$ cat config.mk
export PLATFORM = ihp-sg13g2
export DESIGN_NAME = mcp3008_responder
export DESIGN_NICKNAME = d
export VERILOG_FILES = /design/src/rtl/mcp3008_responder.sv
export SDC_FILE = /design/constraint.sdc
export NUM_CORES = 1
export LEC_CHECK = 0
export ABC_AREA = 0
export BUFFER_PORTS_ARGS = -buffer_cell sg13g2_buf_4
export CORE_MARGIN = 25
export CORE_UTILIZATION = 41
export CTS_CLUSTER_DIAMETER = 30
export DETAILED_ROUTE_END_ITERATION = 8
export SYNTH_ARGS = -nofsm -noshare
export SYNTH_HDL_FRONTEND = slang
export SYNTH_SLANG_ARGS = --single-unit
$ cat constraint.sdc
create_clock -name clk -period 1.25 [get_ports clk]
set_clock_uncertainty 0.15 [all_clocks]
set_input_delay 0.125 -clock clk [delete_from_list [all_inputs] [get_ports clk]]
set_output_delay 0.125 -clock clk [all_outputs]
set_load 0.01 [all_outputs]
$ cat src/rtl/mcp3008_responder.sv
// MCP3008/MCP3004 SPI ADC emulator: decodes the start/SGL/D2-D0 command and
// returns a 10-bit value from a host-loaded per-channel table.
module mcp3008_responder #(
   parameter int NUM_CHANNELS = 8,
   parameter int SYNC_STAGES  = 2
) (
   input  logic        clk,
   input  logic        rst,
   input  logic        spi_clk,
   input  logic        spi_cs_n,
   input  logic        spi_din,
   output logic        spi_dout,
   output logic        spi_dout_oe,
   input  logic        tbl_wr_en,
   input  logic [2:0]  tbl_wr_addr,
   input  logic [9:0]  tbl_wr_data,
   output logic        conv_done,
   output logic [2:0]  conv_channel,
   output logic        conv_sgl,
   output logic [15:0] conv_count
);

   typedef enum logic [2:0] {
      S_IDLE,
      S_WAIT_START,
      S_CMD,
      S_SAMPLE,
      S_NULL,
      S_DATA_MSB,
      S_DATA_LSB,
      S_TRAIL
   } state_t;

   localparam logic [3:0] NCH = 4'(NUM_CHANNELS);

   logic [SYNC_STAGES-1:0] sclk_sync, cs_sync, din_sync;
   logic sclk_q, cs_q, din_q;
   logic sclk_rise, sclk_fall, cs_rise, cs_fall;

   state_t     state, state_n;
   logic [3:0] cnt, cnt_n;
   logic [3:0] cmd, cmd_n;
   logic [9:0] result;
   logic       dout_n;
   logic       capture;
   logic [2:0] chan;
   logic [9:0] tbl [8];

   // cs_n chain resets high so a released reset never looks like a select.
   always_ff @(posedge clk) begin
      if (rst) begin
         sclk_sync <= '0;
         cs_sync   <= '1;
         din_sync  <= '0;
         sclk_q    <= 1'b0;
         cs_q      <= 1'b1;
         din_q     <= 1'b0;
      end else begin
         sclk_sync <= {sclk_sync[SYNC_STAGES-2:0], spi_clk};
         cs_sync   <= {cs_sync[SYNC_STAGES-2:0], spi_cs_n};
         din_sync  <= {din_sync[SYNC_STAGES-2:0], spi_din};
         sclk_q    <= sclk_sync[SYNC_STAGES-1];
         cs_q      <= cs_sync[SYNC_STAGES-1];
         din_q     <= din_sync[SYNC_STAGES-1];
      end
   end

   assign sclk_rise = sclk_sync[SYNC_STAGES-1] & ~sclk_q;
   assign sclk_fall = ~sclk_sync[SYNC_STAGES-1] & sclk_q;
   assign cs_rise   = cs_sync[SYNC_STAGES-1] & ~cs_q;
   assign cs_fall   = ~cs_sync[SYNC_STAGES-1] & cs_q;

   assign chan = (NUM_CHANNELS == 4) ? {1'b0, cmd[1:0]} : cmd[2:0];

   always_comb begin
      state_n = state;
      cnt_n   = cnt;
      cmd_n   = cmd;
      dout_n  = spi_dout;
      capture = 1'b0;
      if (cs_rise) begin
         state_n = S_IDLE;
         cnt_n   = '0;
         dout_n  = 1'b0;
      end else begin
         case (state)
            S_IDLE: begin
               dout_n = 1'b0;
               if (cs_fall) begin
                  state_n = S_WAIT_START;
                  cnt_n   = '0;
               end
            end
            S_WAIT_START: begin
               dout_n = 1'b0;
               if (sclk_rise && din_q) begin
                  state_n = S_CMD;
                  cnt_n   = '0;
               end
            end
            S_CMD: begin
               if (sclk_rise) begin
                  cmd_n = {cmd[2:0], din_q};
                  cnt_n = cnt + 4'd1;
                  if (cnt == 4'd3) state_n = S_SAMPLE;
               end
            end
            S_SAMPLE: begin
               if (sclk_rise) begin
                  capture = 1'b1;
                  state_n = S_NULL;
               end
            end
            S_NULL: begin
               if (sclk_fall) begin
                  dout_n  = 1'b0;
                  cnt_n   = '0;
                  state_n = S_DATA_MSB;
               end
            end
            S_DATA_MSB: begin
               if (sclk_fall) begin
                  dout_n = result[4'd9 - cnt];
                  cnt_n  = cnt + 4'd1;
                  // B0 is not repeated: the LSB-first tail starts at B1
                  if (cnt == 4'd9) begin
                     state_n = S_DATA_LSB;
                     cnt_n   = 4'd1;
                  end
               end
            end
            S_DATA_LSB: begin
               if (sclk_fall) begin
                  dout_n = result[cnt];
                  cnt_n  = cnt + 4'd1;
                  if (cnt == 4'd9) state_n = S_TRAIL;
               end
            end
            S_TRAIL: begin
               if (sclk_fall) dout_n = 1'b0;
            end
            default: state_n = S_IDLE;
         endcase
      end
   end

   always_ff @(posedge clk) begin
      if (rst) begin
         state        <= S_IDLE;
         cnt          <= '0;
         cmd          <= '0;
         result       <= '0;
         spi_dout     <= 1'b0;
         spi_dout_oe  <= 1'b0;
         conv_done    <= 1'b0;
         conv_channel <= '0;
         conv_sgl     <= 1'b0;
         conv_count   <= '0;
      end else begin
         state       <= state_n;
         cnt         <= cnt_n;
         cmd         <= cmd_n;
         spi_dout    <= dout_n;
         spi_dout_oe <= (state_n != S_IDLE);
         conv_done   <= capture;
         if (capture) begin
            result       <= tbl[chan];
            conv_channel <= chan;
            conv_sgl     <= cmd[3];
            conv_count   <= conv_count + 16'd1;
         end
      end
   end

   always_ff @(posedge clk) begin
      if (rst) begin
         for (int unsigned i = 0; i < 8; i++) tbl[i] <= '0;
      end else if (tbl_wr_en && ({1'b0, tbl_wr_addr} < NCH)) begin
         tbl[tbl_wr_addr] <= tbl_wr_data;
      end
   end

endmodule

Yosys cells after proc, flatten, opt, wreduce, memory -nomap -nowiden
Memory sizes are Yosys's and may differ from the RTL's. A register that Yosys moved wholly into a read port is not among the register bits. Index checks and enable logic that the tools add are counted.

Output and inout bits: 23. Memories: 1. Bits of input ports: 19. Logic and storage cells: 97. Latch bits: 0. Register bits after elaboration: 43. Bits in read-only memories: 0. Bits in writable memories: 80.

Memories: tbl (words 8, bits a word 10, rd ports 1, clocked after Yosys merged registers in 1, write ports 8, line 47) `logic [9:0] tbl [8];`.

Add/sub/neg operators: 3. Reductions and logical operators: 12. Multipliers: 0. Order comparisons: 2. Mux-type cells: 39. Div/mod/pow operators: 0. Shift-type cells: 0. Bitwise gates (word level): 9. Eq/ne operators: 16.

Operator list (number): $mux W3 (12); $mux W4 (7); $pmux W4 S6 (1); $pmux W3 S7 (1); $add A16 B1 Y16 const B (1); $mux W1 (14); $eq A3 B3 Y1 const B (4); $ne A2 B2 Y1 const B (6); $lt A4 B5 Y1 const B (2); $mux W10 (1); $reduce_or A10 Y1 (1); $bmux W1 S4 (2); $reduce_and A7 Y1 (1); $eq A3 B2 Y1 const B (2); $reduce_bool A6 Y1 (1); $reduce_or A2 Y1 (3); $not A1 Y1 (5); $add A4 B1 Y4 const B (1); $and A1 B1 Y1 (4); $eq A4 B2 Y1 const B (1); $eq A4 B4 Y1 const B (1); $pmux W1 S4 (1); $reduce_and A4 Y1 (1); $reduce_bool A4 Y1 (1); 7 further kinds (7).

Longest topological paths before layout
Gate-level depths: netlist of the first run.

Depth after elaboration: 7. Depth in mapped cells: 7. Depth with buffers taken out: 5.

Worst setup path after synthesis of the first run
No wires, ideal clock.

Path type: register to register. Start point: register sclk_sync[1]. End point: register conv_count[4]. Data required time: 980 ps. Cell stages (with the launch flop): 7. Setup time: 120 ps. Slack: 57 ps. Arrival time: 923 ps. Cells stage by stage: dfrbpq_1 nand3b_1 buf_4 nor4_2 nand4_1 xor2_1 nor2_2.

Longest elaborated chain between the ends: 4.

Ends and longest elaborated chain: start: declaration (line 36) `logic [SYNC_STAGES-1:0] sclk_sync, cs_sync, din_sync;`; start signal: assignment (line 59) `sclk_sync <= {sclk_sync[SYNC_STAGES-2:0], spi_clk};`; $and A1 B1 Y1 (line 68) `assign sclk_rise = sclk_sync[SYNC_STAGES-1] & ~sclk_q;`; $mux W1 (line 109) `if (sclk_rise) begin`; $mux W1 (line 86) `case (state)`; $mux W1 (line 81) `if (cs_rise) begin`; end signal: assignment (line 170) `conv_count <= conv_count + 16'd1;`; end: declaration (line 20) `output logic [15:0] conv_count`.

No other way between the ends. A chain may end at the register's enable or synchronous reset.

Worst setup path in the final report of the first run
Start point: register state[2]. End point: register conv_count[15].

Longest elaborated chain between the ends: 3.

Ends and longest elaborated chain: start: declaration (line 40) `state_t state, state_n;`; start signal: assignment (line 160) `state <= state_n;`; $eq A3 B2 Y1 (line 86); $mux W1 (line 86); $mux W1 (line 81).

No other way between the ends.

==> flow_metrics.tcl, run 1 <==
set metrics [dict create \
    outcome "finished with violations" \
    violations "max-fanout violations, negative setup slack" \
    power-per-cell-area_nw_per_um2 708 \
    setup_slack_ns -0.00683 \
    clkLatencyLatePin_ns 0.37 \
    grt_pass1_wl_um 34800 \
    diodes 0 \
    grt_start_max_net_pins 17 \
    final_cell_mix "tiehi (133), dfrbpq_1 (131), nand2_1 (114)" \
    grt_overflow 0 \
    slowest_stage "dfrbpq_2" \
    core-area_um2 29400 \
    drtPass1Iterations 4 \
    cp_max_fo 6 \
    die_w_um 223 \
    viasPerCell 5.33 \
    syn_area_per_cell_um2 17.4 \
    port_buffers 41 \
    root_buffer "buf_8" \
    ys_seq_area_frac 0.528 \
    finalSetupViolCount 1 \
    grt_usage 0.0584 \
    hold_viol 0 \
    hold_class "reg -> reg" \
    netlist_instances 710 \
    path_class "reg -> reg" \
    whs_ns 0.111 \
    worst_ep_arrival_time_ns 1.35 \
    crit_path_max_incr_delay_ns 0.19 \
    cap_violations 0 \
    crit_family "simple AND/OR/NAND/NOR gates" \
    path_buf_inv 2 \
    rsz0062_at_grt "true" \
    drv_slew 0 \
    final_layout_size_suffix_gt1_frac 0.166 \
    nFillCells 1578 \
    wirelength_um 21800 \
    path_clk_slew_ns 0.03 \
    hpwlAfterDp_um 15900 \
    drt-initial-drc-count 210 \
    end_kind "flip-flop" \
    cts.sinks 133 \
    areaGrowthSynthToFinish_pct 33.1 \
    finalCritPeriodShare 1.01 \
    drv_fanout 1 \
    startpoint_type "flip-flop" \
    yosysWarnings 1 \
    die_y_um 223 \
    required_ns 1.34 \
    start_util 0.419 \
    tns_ns -0.00683 \
    crit_chain "nand2b_2 -> nor3_2 -> buf_8 -> buf_8 -> nand4_1 -> xor2_1 -> nor2_1" \
    netlist_area_um2 12300 \
    fin_crit_ns 1.26 \
    grt_pass1_vias 5540 \
    slew_headroom 0.919 \
    die_area_um2 49900 \
    wl_per_cell_um 21.8 \
    cts_buffers 49 \
    cts.path.max_buffers 3 \
    htree_levels 5 \
    ys_seq_elements 133 \
    fp-row-count 45 \
    multi_input_area_um2 5230 \
    final_net_count 1018 \
    antenna_found_initial 0 \
    pin_count 42 \
    taps 0 \
    seqCellArea_um2 6520 \
    ys_types 38 \
    tritoncts "built" \
    crit_path_frequent_cell "buf_8" \
    drcViolationCount 0 \
    gp_congestion 0.486 \
    worst_pin_slew_ns 0.202 \
    ant_nets 0 \
    total_leakage_power_nw 923 \
    clock.fmax_ghz 0.796 \
    max-vdd-ir-drop_uv 15800 \
    layout_commonest_cell "tiehi" \
    vias 5344 \
]
-- worst reg2reg max path, stage by stage (launching register included) --
cell and delay, ns:
dfrbpq_2 0.19, nand2b_2 0.14, nor3_2 0.13, buf_8 0.11
buf_8 0.07, nand4_1 0.14, xor2_1 0.14, nor2_1 0.06
-- synthesized netlist by cell type (all sizes together) --
library cell | number | area [um^2]
dfrbpq | 133 | 6520
nand2 | 116 | 842
o21ai | 107 | 971
nand2b | 84 | 773
buf | 65 | 595
a21oi | 45 | 414
nor2 | 31 | 232
nor2b | 23 | 212
mux4 | 22 | 838
xor2 | 13 | 189
nand3 | 10 | 90.7
nand4 | 10 | 109
nor3 | 10 | 112
inv | 8 | 43.5
or2 | 7 | 65.3
nand3b | 5 | 63.5
nor4 | 5 | 65.3
and2 | 4 | 36.3
a221oi | 2 | 29.0
xnor2 | 2 | 29.0
a21o | 1 | 12.7
a22oi | 1 | 10.8
and3 | 1 | 12.7
and4 | 1 | 14.5
mux2 | 1 | 18.1
or3 | 1 | 12.7
or4 | 1 | 14.5
tiehi | 1 | 7.26
-- kinds of logic after synthesis --
kind of cell,after synthesis,synth area share
buffers and inverters,73,0.0518
multiplexers,23,0.0695
other,1,0.000589
XOR/XNOR,15,0.0177
AO/OA/AOI/OAI,156,0.117
AND/OR/NAND/NOR,309,0.215
flip-flops,133,0.528
-- state kept, by name (all words and copies together), names as in the netlist, 2 cells and up --
signal	count
cmd	4
cnt	4
conv_channel	3
conv_count	16
cs_sync	2
din_sync	2
result	10
sclk_sync	2
state	3
tbl	80
-- timing repair --
action / 4_1_cts / 5_1_grt
endpoints found under the setup margin: 2 / 57
gates resized for setup: 2 / 21
pin swaps: 0 / 12
setup buffers: 0 / 10
hold buffers: 17 / 1
endpoints found under the hold margin: 97 / 2
-- metal layers --
metal   up-vias  routed length, um  GRT usage
Metal5        -                  0          0
Metal4        0                200          0
Metal3       53               9640     0.0974
Metal2     2315              12000      0.140
Metal1     2976                  -          -
-- power breakdown --
part | switching, mW | internal, mW | total, mW
clock | 1.59 | 3.80 | 5.39
sequential | 0.0228 | 5.85 | 5.87
combinational | 0.188 | 0.183 | 0.371
total | 1.80 | 9.83 | 11.6
-- final timing paths --
kind / from / endpoint / slack [ns] / cells after the start
max reg2reg: state[2] / conv_count[15] / -0.007 / 7
max: state[2] / conv_count[15] / -0.007 / 7
min reg2reg: din_sync[1] / din_q / 0.11 / 1
min: din_sync[1] / din_q / 0.11 / 1
-- stage by stage --
| step | power [mW] | util | instances | area (um^2) | setup slack [ns] |
|---|---|---|---|---|---|
| floorplan | 6.13 | - | 842 | 13300 | 0.0570 |
| global placement | 6.23 | 0.490 | 920 | 14400 | 0.0306 |
| detailed placement | 6.23 | 0.490 | 920 | 14400 | -0.00576 |
| CTS | 11.7 | 0.552 | 991 | 16200 | 0.00726 |
| global route | 12.0 | 0.558 | 1002 | 16400 | -0.106 |
| finish | 11.6 | 0.558 | 1002 | 16400 | -0.00683 |
-- layout make-up --
class / count / share of cell area
Sequential cell: 133 / 0.397
Multi-Input combinational cell: 503 / 0.318
Timing Repair Buffer: 171 / 0.130
Clock buffer: 49 / 0.0916
Tie cell: 133 / 0.0588
Inverter: 8 / 0.00265
Clock inverter: 5 / 0.00166
Note: power is estimated with default switching activity, not from simulation.
==> run 2, diff against run 1 <==
--- a/config.mk
+++ b/config.mk
@@ -7,6 +7,7 @@
 export LEC_CHECK = 0
 export ABC_AREA = 0
 export BUFFER_PORTS_ARGS = -buffer_cell sg13g2_buf_4
+export CORE_ASPECT_RATIO = 0.7
 export CORE_MARGIN = 25
 export CORE_UTILIZATION = 41
 export CTS_CLUSTER_DIAMETER = 30
==> constraint.sdc (replaced) <==
create_clock -name clk -period 1.55 [get_ports clk]
set_clock_uncertainty 0.15 [all_clocks]
set_input_delay 0.155 -clock clk [delete_from_list [all_inputs] [get_ports clk]]
set_output_delay 0.155 -clock clk [all_outputs]
set_load 0.01 [all_outputs]
==> run 2 against run 1 <==
Effect of this change:
- the flow finishes with violations (max-fanout violations)
- worst setup slack gained 0.19 ns
- non-clock buffer count shrank 42
- sequential power shrank 19%
- final cell count shrank 4.2%
- power shrank 20%
- routed wire length shrank 1.5%
- fmax shrank 8.3%
- critical path depth shrank 1
- sequential cell count is the same
- critical path type unchanged
==> flow_metrics.tcl, run 2 (synthesis gave the netlist of run 1 again) <==
set metrics [dict create \
    top_register "tbl" \
    wirelength_um 21500 \
    dp_cells 887 \
    place_ws_ns 0.0775 \
    tns_ns 0 \
    fin_crit_ns 1.37 \
    htree_levels 5 \
    r2r_slack_ns 0.18 \
    drt-initial-drc-count 268 \
    max-vdd-ir-drop_uv 16300 \
    cap_violations 0 \
    r2r_start "conv_count[2]" \
    finalCritPeriodShare 0.885 \
    min_to "tbl[1][1]" \
    gp_congestion 0.463 \
    grt_start_max_net_pins 17 \
    slew_headroom 0.842 \
    reg.largest.list "tbl x80, conv_count x16, result x10" \
    core-area_um2 28900 \
    drcViolationCount 0 \
    outcome "finished with violations" \
    final_net_count 976 \
    fp-row-count 37 \
    power-per-cell-area_nw_per_um2 592 \
    worst_ep_arrival_time_ns 1.46 \
    total_leakage_power_nw 917 \
    antenna_found_initial 0 \
    drv_fanout 1 \
    ant_nets 0 \
    hpwlAfterDp_um 15800 \
    path_clk_slew_ns 0.02 \
    required_ns 1.64 \
    fin_util 0.546 \
    grt_pass1_wl_um 34700 \
    clkLatencyLatePin_ns 0.37 \
    diodes 0 \
    viasPerCell 5.43 \
    final_layout_size_suffix_gt1_frac 0.126 \
    start_util 0.427 \
    taps 0 \
    cp_max_fo 7 \
    whs_ns 0.0381 \
    finalSetupViolCount 0 \
    r2r_cells 6 \
    vias 5217 \
    r2r_end "conv_count[15]" \
    tritoncts "built" \
    die_w_um 257 \
    finalNonFillerCells 960 \
    grt_usage 0.0588 \
    grt_pass1_vias 5661 \
    die_area_um2 50200 \
    cts.path.max_buffers 3 \
    hp-start "tbl_wr_addr[0]" \
    pin_count 42 \
    grt_overflow 0 \
    wl_per_cell_um 22.4 \
    placed_area_um2 13900 \
    die_y_um 195 \
    hold_viol 0 \
    whs_path_depth 6 \
    path_class "reg -> reg" \
    largest_reg_flops 80 \
    rsz0062_at_grt "false" \
    startpoint_type "flip-flop" \
    worst_pin_slew_ns 0.397 \
    hold_class "in -> reg" \
    drtPass1Iterations 4 \
    clock.fmax_ghz 0.729 \
    port_buffers 41 \
    cts_buffers 49 \
    setup_slack_ns 0.179 \
    final_area_um2 15800 \
    finalPower_mw 9.33 \
    violations "max-fanout violations" \
    final_cell_mix "dfrbpq_1 (133), tiehi (133), nand2_1 (116)" \
    cts.sinks 133 \
    root_buffer "buf_8" \
    drv_slew 0 \
    crit_start "conv_count[2]" \
    areaGrowthSynthToFinish_pct 27.9 \
    end_kind "flip-flop" \
]
-- run 2: worst max path at each step --
stage / slack, ns / endpoint
finish: 0.18 / conv_count[15]
global route: 0.03 / conv_count[15]
CTS: 0.06 / result[8]
detailed placement: 0.08 / result[8]
global placement: 0.09 / result[0]
floorplan: 0.36 / conv_count[4]
-- run 2: power breakdown --
group | switching [mW] | internal [mW]
registers | 0.0186 | 4.71
logic | 0.148 | 0.129
clock network | 1.25 | 3.06
total | 1.42 | 7.91
-- run 2: worst max-delay path: stages (launching register included) --
cell and delay, ns:
dfrbpq_1 0.23, nand4_1 0.15, nor3_2 0.23, buf_1 0.16, nand4_1 0.13, xor2_1 0.13, nor2_1 0.07
-- run 2: metal layers --
layer	vias to the layer above	routed length, um	global-route usage
Metal5	-	0	0
Metal4	0	129	0
Metal3	26	10400	0.107
Metal2	2294	11000	0.130
Metal1	2897	-	-
-- run 2: repair_timing --
| item | 4_1_cts | 5_1_grt |
|---|---|---|
| hold buffers | 16 | 0 |
| setup buffers | 0 | 3 |
| endpoints found under the hold margin | 90 | 0 |
| setup endpoints to repair | 0 | 16 |
| gates resized for setup | 0 | 1 |
-- run 2: area by class of cell --
type / instances / area, um^2
multi-input cells: 503 / 5170
repair buffers: 129 / 1540
tie cells: 133 / 965
clock inverters: 5 / 27.2
clock buffers: 49 / 1500
inverters: 8 / 43.5
fillers: 1571 / 13100
flip-flops and latches: 133 / 6520
==> run 3, diff against run 2 <==
--- a/config.mk
+++ b/config.mk
@@ -6,9 +6,9 @@
 export NUM_CORES = 1
 export LEC_CHECK = 0
 export ABC_AREA = 0
-export BUFFER_PORTS_ARGS = -buffer_cell sg13g2_buf_4
+export BUFFER_PORTS_ARGS = -buffer_cell sg13g2_buf_2
 export CORE_ASPECT_RATIO = 0.7
-export CORE_MARGIN = 25
+export CORE_MARGIN = 20
 export CORE_UTILIZATION = 41
 export CTS_CLUSTER_DIAMETER = 30
 export DETAILED_ROUTE_END_ITERATION = 8
==> constraint.sdc (replaced) <==
create_clock -name clk -period 1.35 [get_ports clk]
set_clock_uncertainty 0.15 [all_clocks]
set_input_delay 0.135 -clock clk [delete_from_list [all_inputs] [get_ports clk]]
set_output_delay 0.135 -clock clk [all_outputs]
set_load 0.01 [all_outputs]
==> run 3 against run 2 <==
Effect of this change:
- the run still ends with max-fanout violations unresolved
- critical path depth increased by 1
- first-iteration DRC count decreased by 29%
- register-to-register slack got worse by 0.10 ns
- sequential power increased by 15%
- critical endpoint is now conv_count[11]
==> flow_metrics.tcl, run 3 (synthesis gave the netlist of run 1 again) <==
set metrics [dict create \
    outcome "finished with violations" \
    violations "max-fanout violations" \
    finalCritPeriodShare 0.942 \
    power_frac_clock 0.464 \
    drcViolationCount 0 \
    root_buffer "buf_8" \
    hold_viol 0 \
    drt-initial-drc-count 190 \
    internal-power_mw 9.08 \
    layout_commonest_cell "tiehi" \
    areaGrowthSynthToFinish_pct 29.5 \
    cts.path.max_buffers 3 \
    tritoncts "built" \
    drv_slew 0 \
    die_w_um 247 \
    drv_fanout 1 \
    grt_pass1_vias 5601 \
    cts.sinks 133 \
    reg.largest.list "tbl x80, conv_count x16, result x10" \
    required_ns 1.44 \
    switchingPower_mw 1.66 \
    start_util 0.426 \
    total_leakage_power_nw 916 \
    seqCellArea_um2 6520 \
    clock.fmax_ghz 0.786 \
    max-vdd-ir-drop_uv 11900 \
    die_y_um 185 \
    path_class "reg -> reg" \
    clkLatencyLatePin_ns 0.37 \
    pwr-share-comb 0.030 \
    end_kind "flip-flop" \
    fin_crit_ns 1.27 \
    grt_overflow 0 \
    wirelength_um 22100 \
    finalPower_mw 10.7 \
    rsz0062_at_grt "true" \
    startpoint_type "flip-flop" \
    taps 0 \
    fp-row-count 37 \
    power-per-cell-area_nw_per_um2 673 \
    gp_congestion 0.477 \
    hpwlAfterDp_um 16200 \
    diodes 0 \
    grt_pass1_wl_um 35000 \
    cts_buffers 49 \
    viasPerCell 5.40 \
    final_cell_mix "tiehi (133), dfrbpq_1 (131), nand2_1 (116)" \
    port_buffers 41 \
    cap_violations 0 \
    wl_per_cell_um 22.1 \
    dp_cells 920 \
    multi_input_area_um2 5180 \
    hold_class "in -> reg" \
    finalSetupViolCount 0 \
    slew_headroom 0.890 \
    worst_pin_slew_ns 0.276 \
    grt_start_max_net_pins 17 \
    grt_usage 0.0656 \
    nFillCells 1540 \
    largest_reg_flops 80 \
    drtPass1Iterations 4 \
    core-area_um2 28900 \
    switching_share 0.155 \
    finalNonFillerCells 1002 \
    final_net_count 1018 \
    final_layout_size_suffix_gt1_frac 0.148 \
    seq_power_share 0.506 \
    cp_max_fo 3 \
    path_clk_slew_ns 0.02 \
    htree_levels 5 \
    antenna_found_initial 0 \
    worst_ep_arrival_time_ns 1.37 \
    die_area_um2 45800 \
    ant_nets 0 \
    vias 5412 \
    pin_count 42 \
    top_register "tbl" \
]
run 3: cell count changes in the layout (fill, tap and decap cells not counted):
cell / delta
buf_8: +1
buf_4: -35
nor2b_2: +1
nor2b_1: -1
inv_1: -1
dfrbpq_2: +2
dfrbpq_1: -2
nor2_1: -1
inv_2: +1
buf_2: +56
dlygate4sd3_1: +2
buf_1: +18
nor2_2: +1
run 3: stage by stage:
step	worst slack, ns	hold slack, ns	instance area [um^2]	TNS, ns	utilization
6_report	0.0782	0.00953	16000	0	0.552
5_1_grt	-0.0288	0.0328	16000	-0.0796	0.552
4_1_cts	0.0132	0.00769	15800	0	0.548
3_5_place_dp	0.0241	0.100	14000	0	0.485
3_3_place_gp	0.0639	0.101	14000	0	0.485
2_1_floorplan	0.157	0.0751	13300	0	-
run 3: final cells by class:
class | instances | share of cell area
flip-flops and latches | 133 | 0.408
tie cells | 133 | 0.0605
repair buffers | 171 | 0.108
clock buffers | 49 | 0.0942
inverters | 8 | 0.00284
multi-input cells | 503 | 0.324
clock inverters | 5 | 0.00170
run 3: layer usage:
layer / GRT usage / up-vias / part of all wire / wire length [um]
Metal1: - / 2972 / - / -
Metal5: 0 / - / 0.00032 / 7
Metal2: 0.145 / 2383 / 0.50 / 11000
Metal3: 0.120 / 55 / 0.49 / 10800
Metal4: 0 / 2 / 0.015 / 334
run 3: power groups by stage:
| stage | registers [mW] | clock network (mW) | logic [mW] |
|---|---|---|---|
| after floorplan | 5.47 | 0 | 0.205 |
| after global placement | 5.47 | 0 | 0.279 |
| after detailed placement | 5.47 | 0 | 0.281 |
| after CTS | 5.43 | 5.04 | 0.313 |
| after global routing | 5.44 | 5.25 | 0.358 |
| final | 5.43 | 4.99 | 0.321 |
run 3: worst paths after layout:
check | from | slack (ns) | endpoint | cells past startpoint
min reg2reg | sclk_sync[0] | 0.10 | sclk_sync[1] | 1
min | rst | 0.01 | tbl[2][9] | 4
max reg2reg | conv_count[1] | 0.08 | conv_count[11] | 7
max | conv_count[1] | 0.08 | conv_count[11] | 7
run 3: what timing repair did:
action	CTS	global route
endpoints found under the setup margin	0	27
hold buffers	18	0
setup buffers	0	10
hold endpoints to repair	84	0
resized for setup	0	14
run 3: critical path, cell delays in order (launching register included):
cell and delay [ns]:
dfrbpq_1 0.18, nand4_1 0.16, nor3_2 0.17, buf_2 0.13, nand3_1 0.11, buf_1 0.11, xor2_1 0.09, nor2_1 0.05
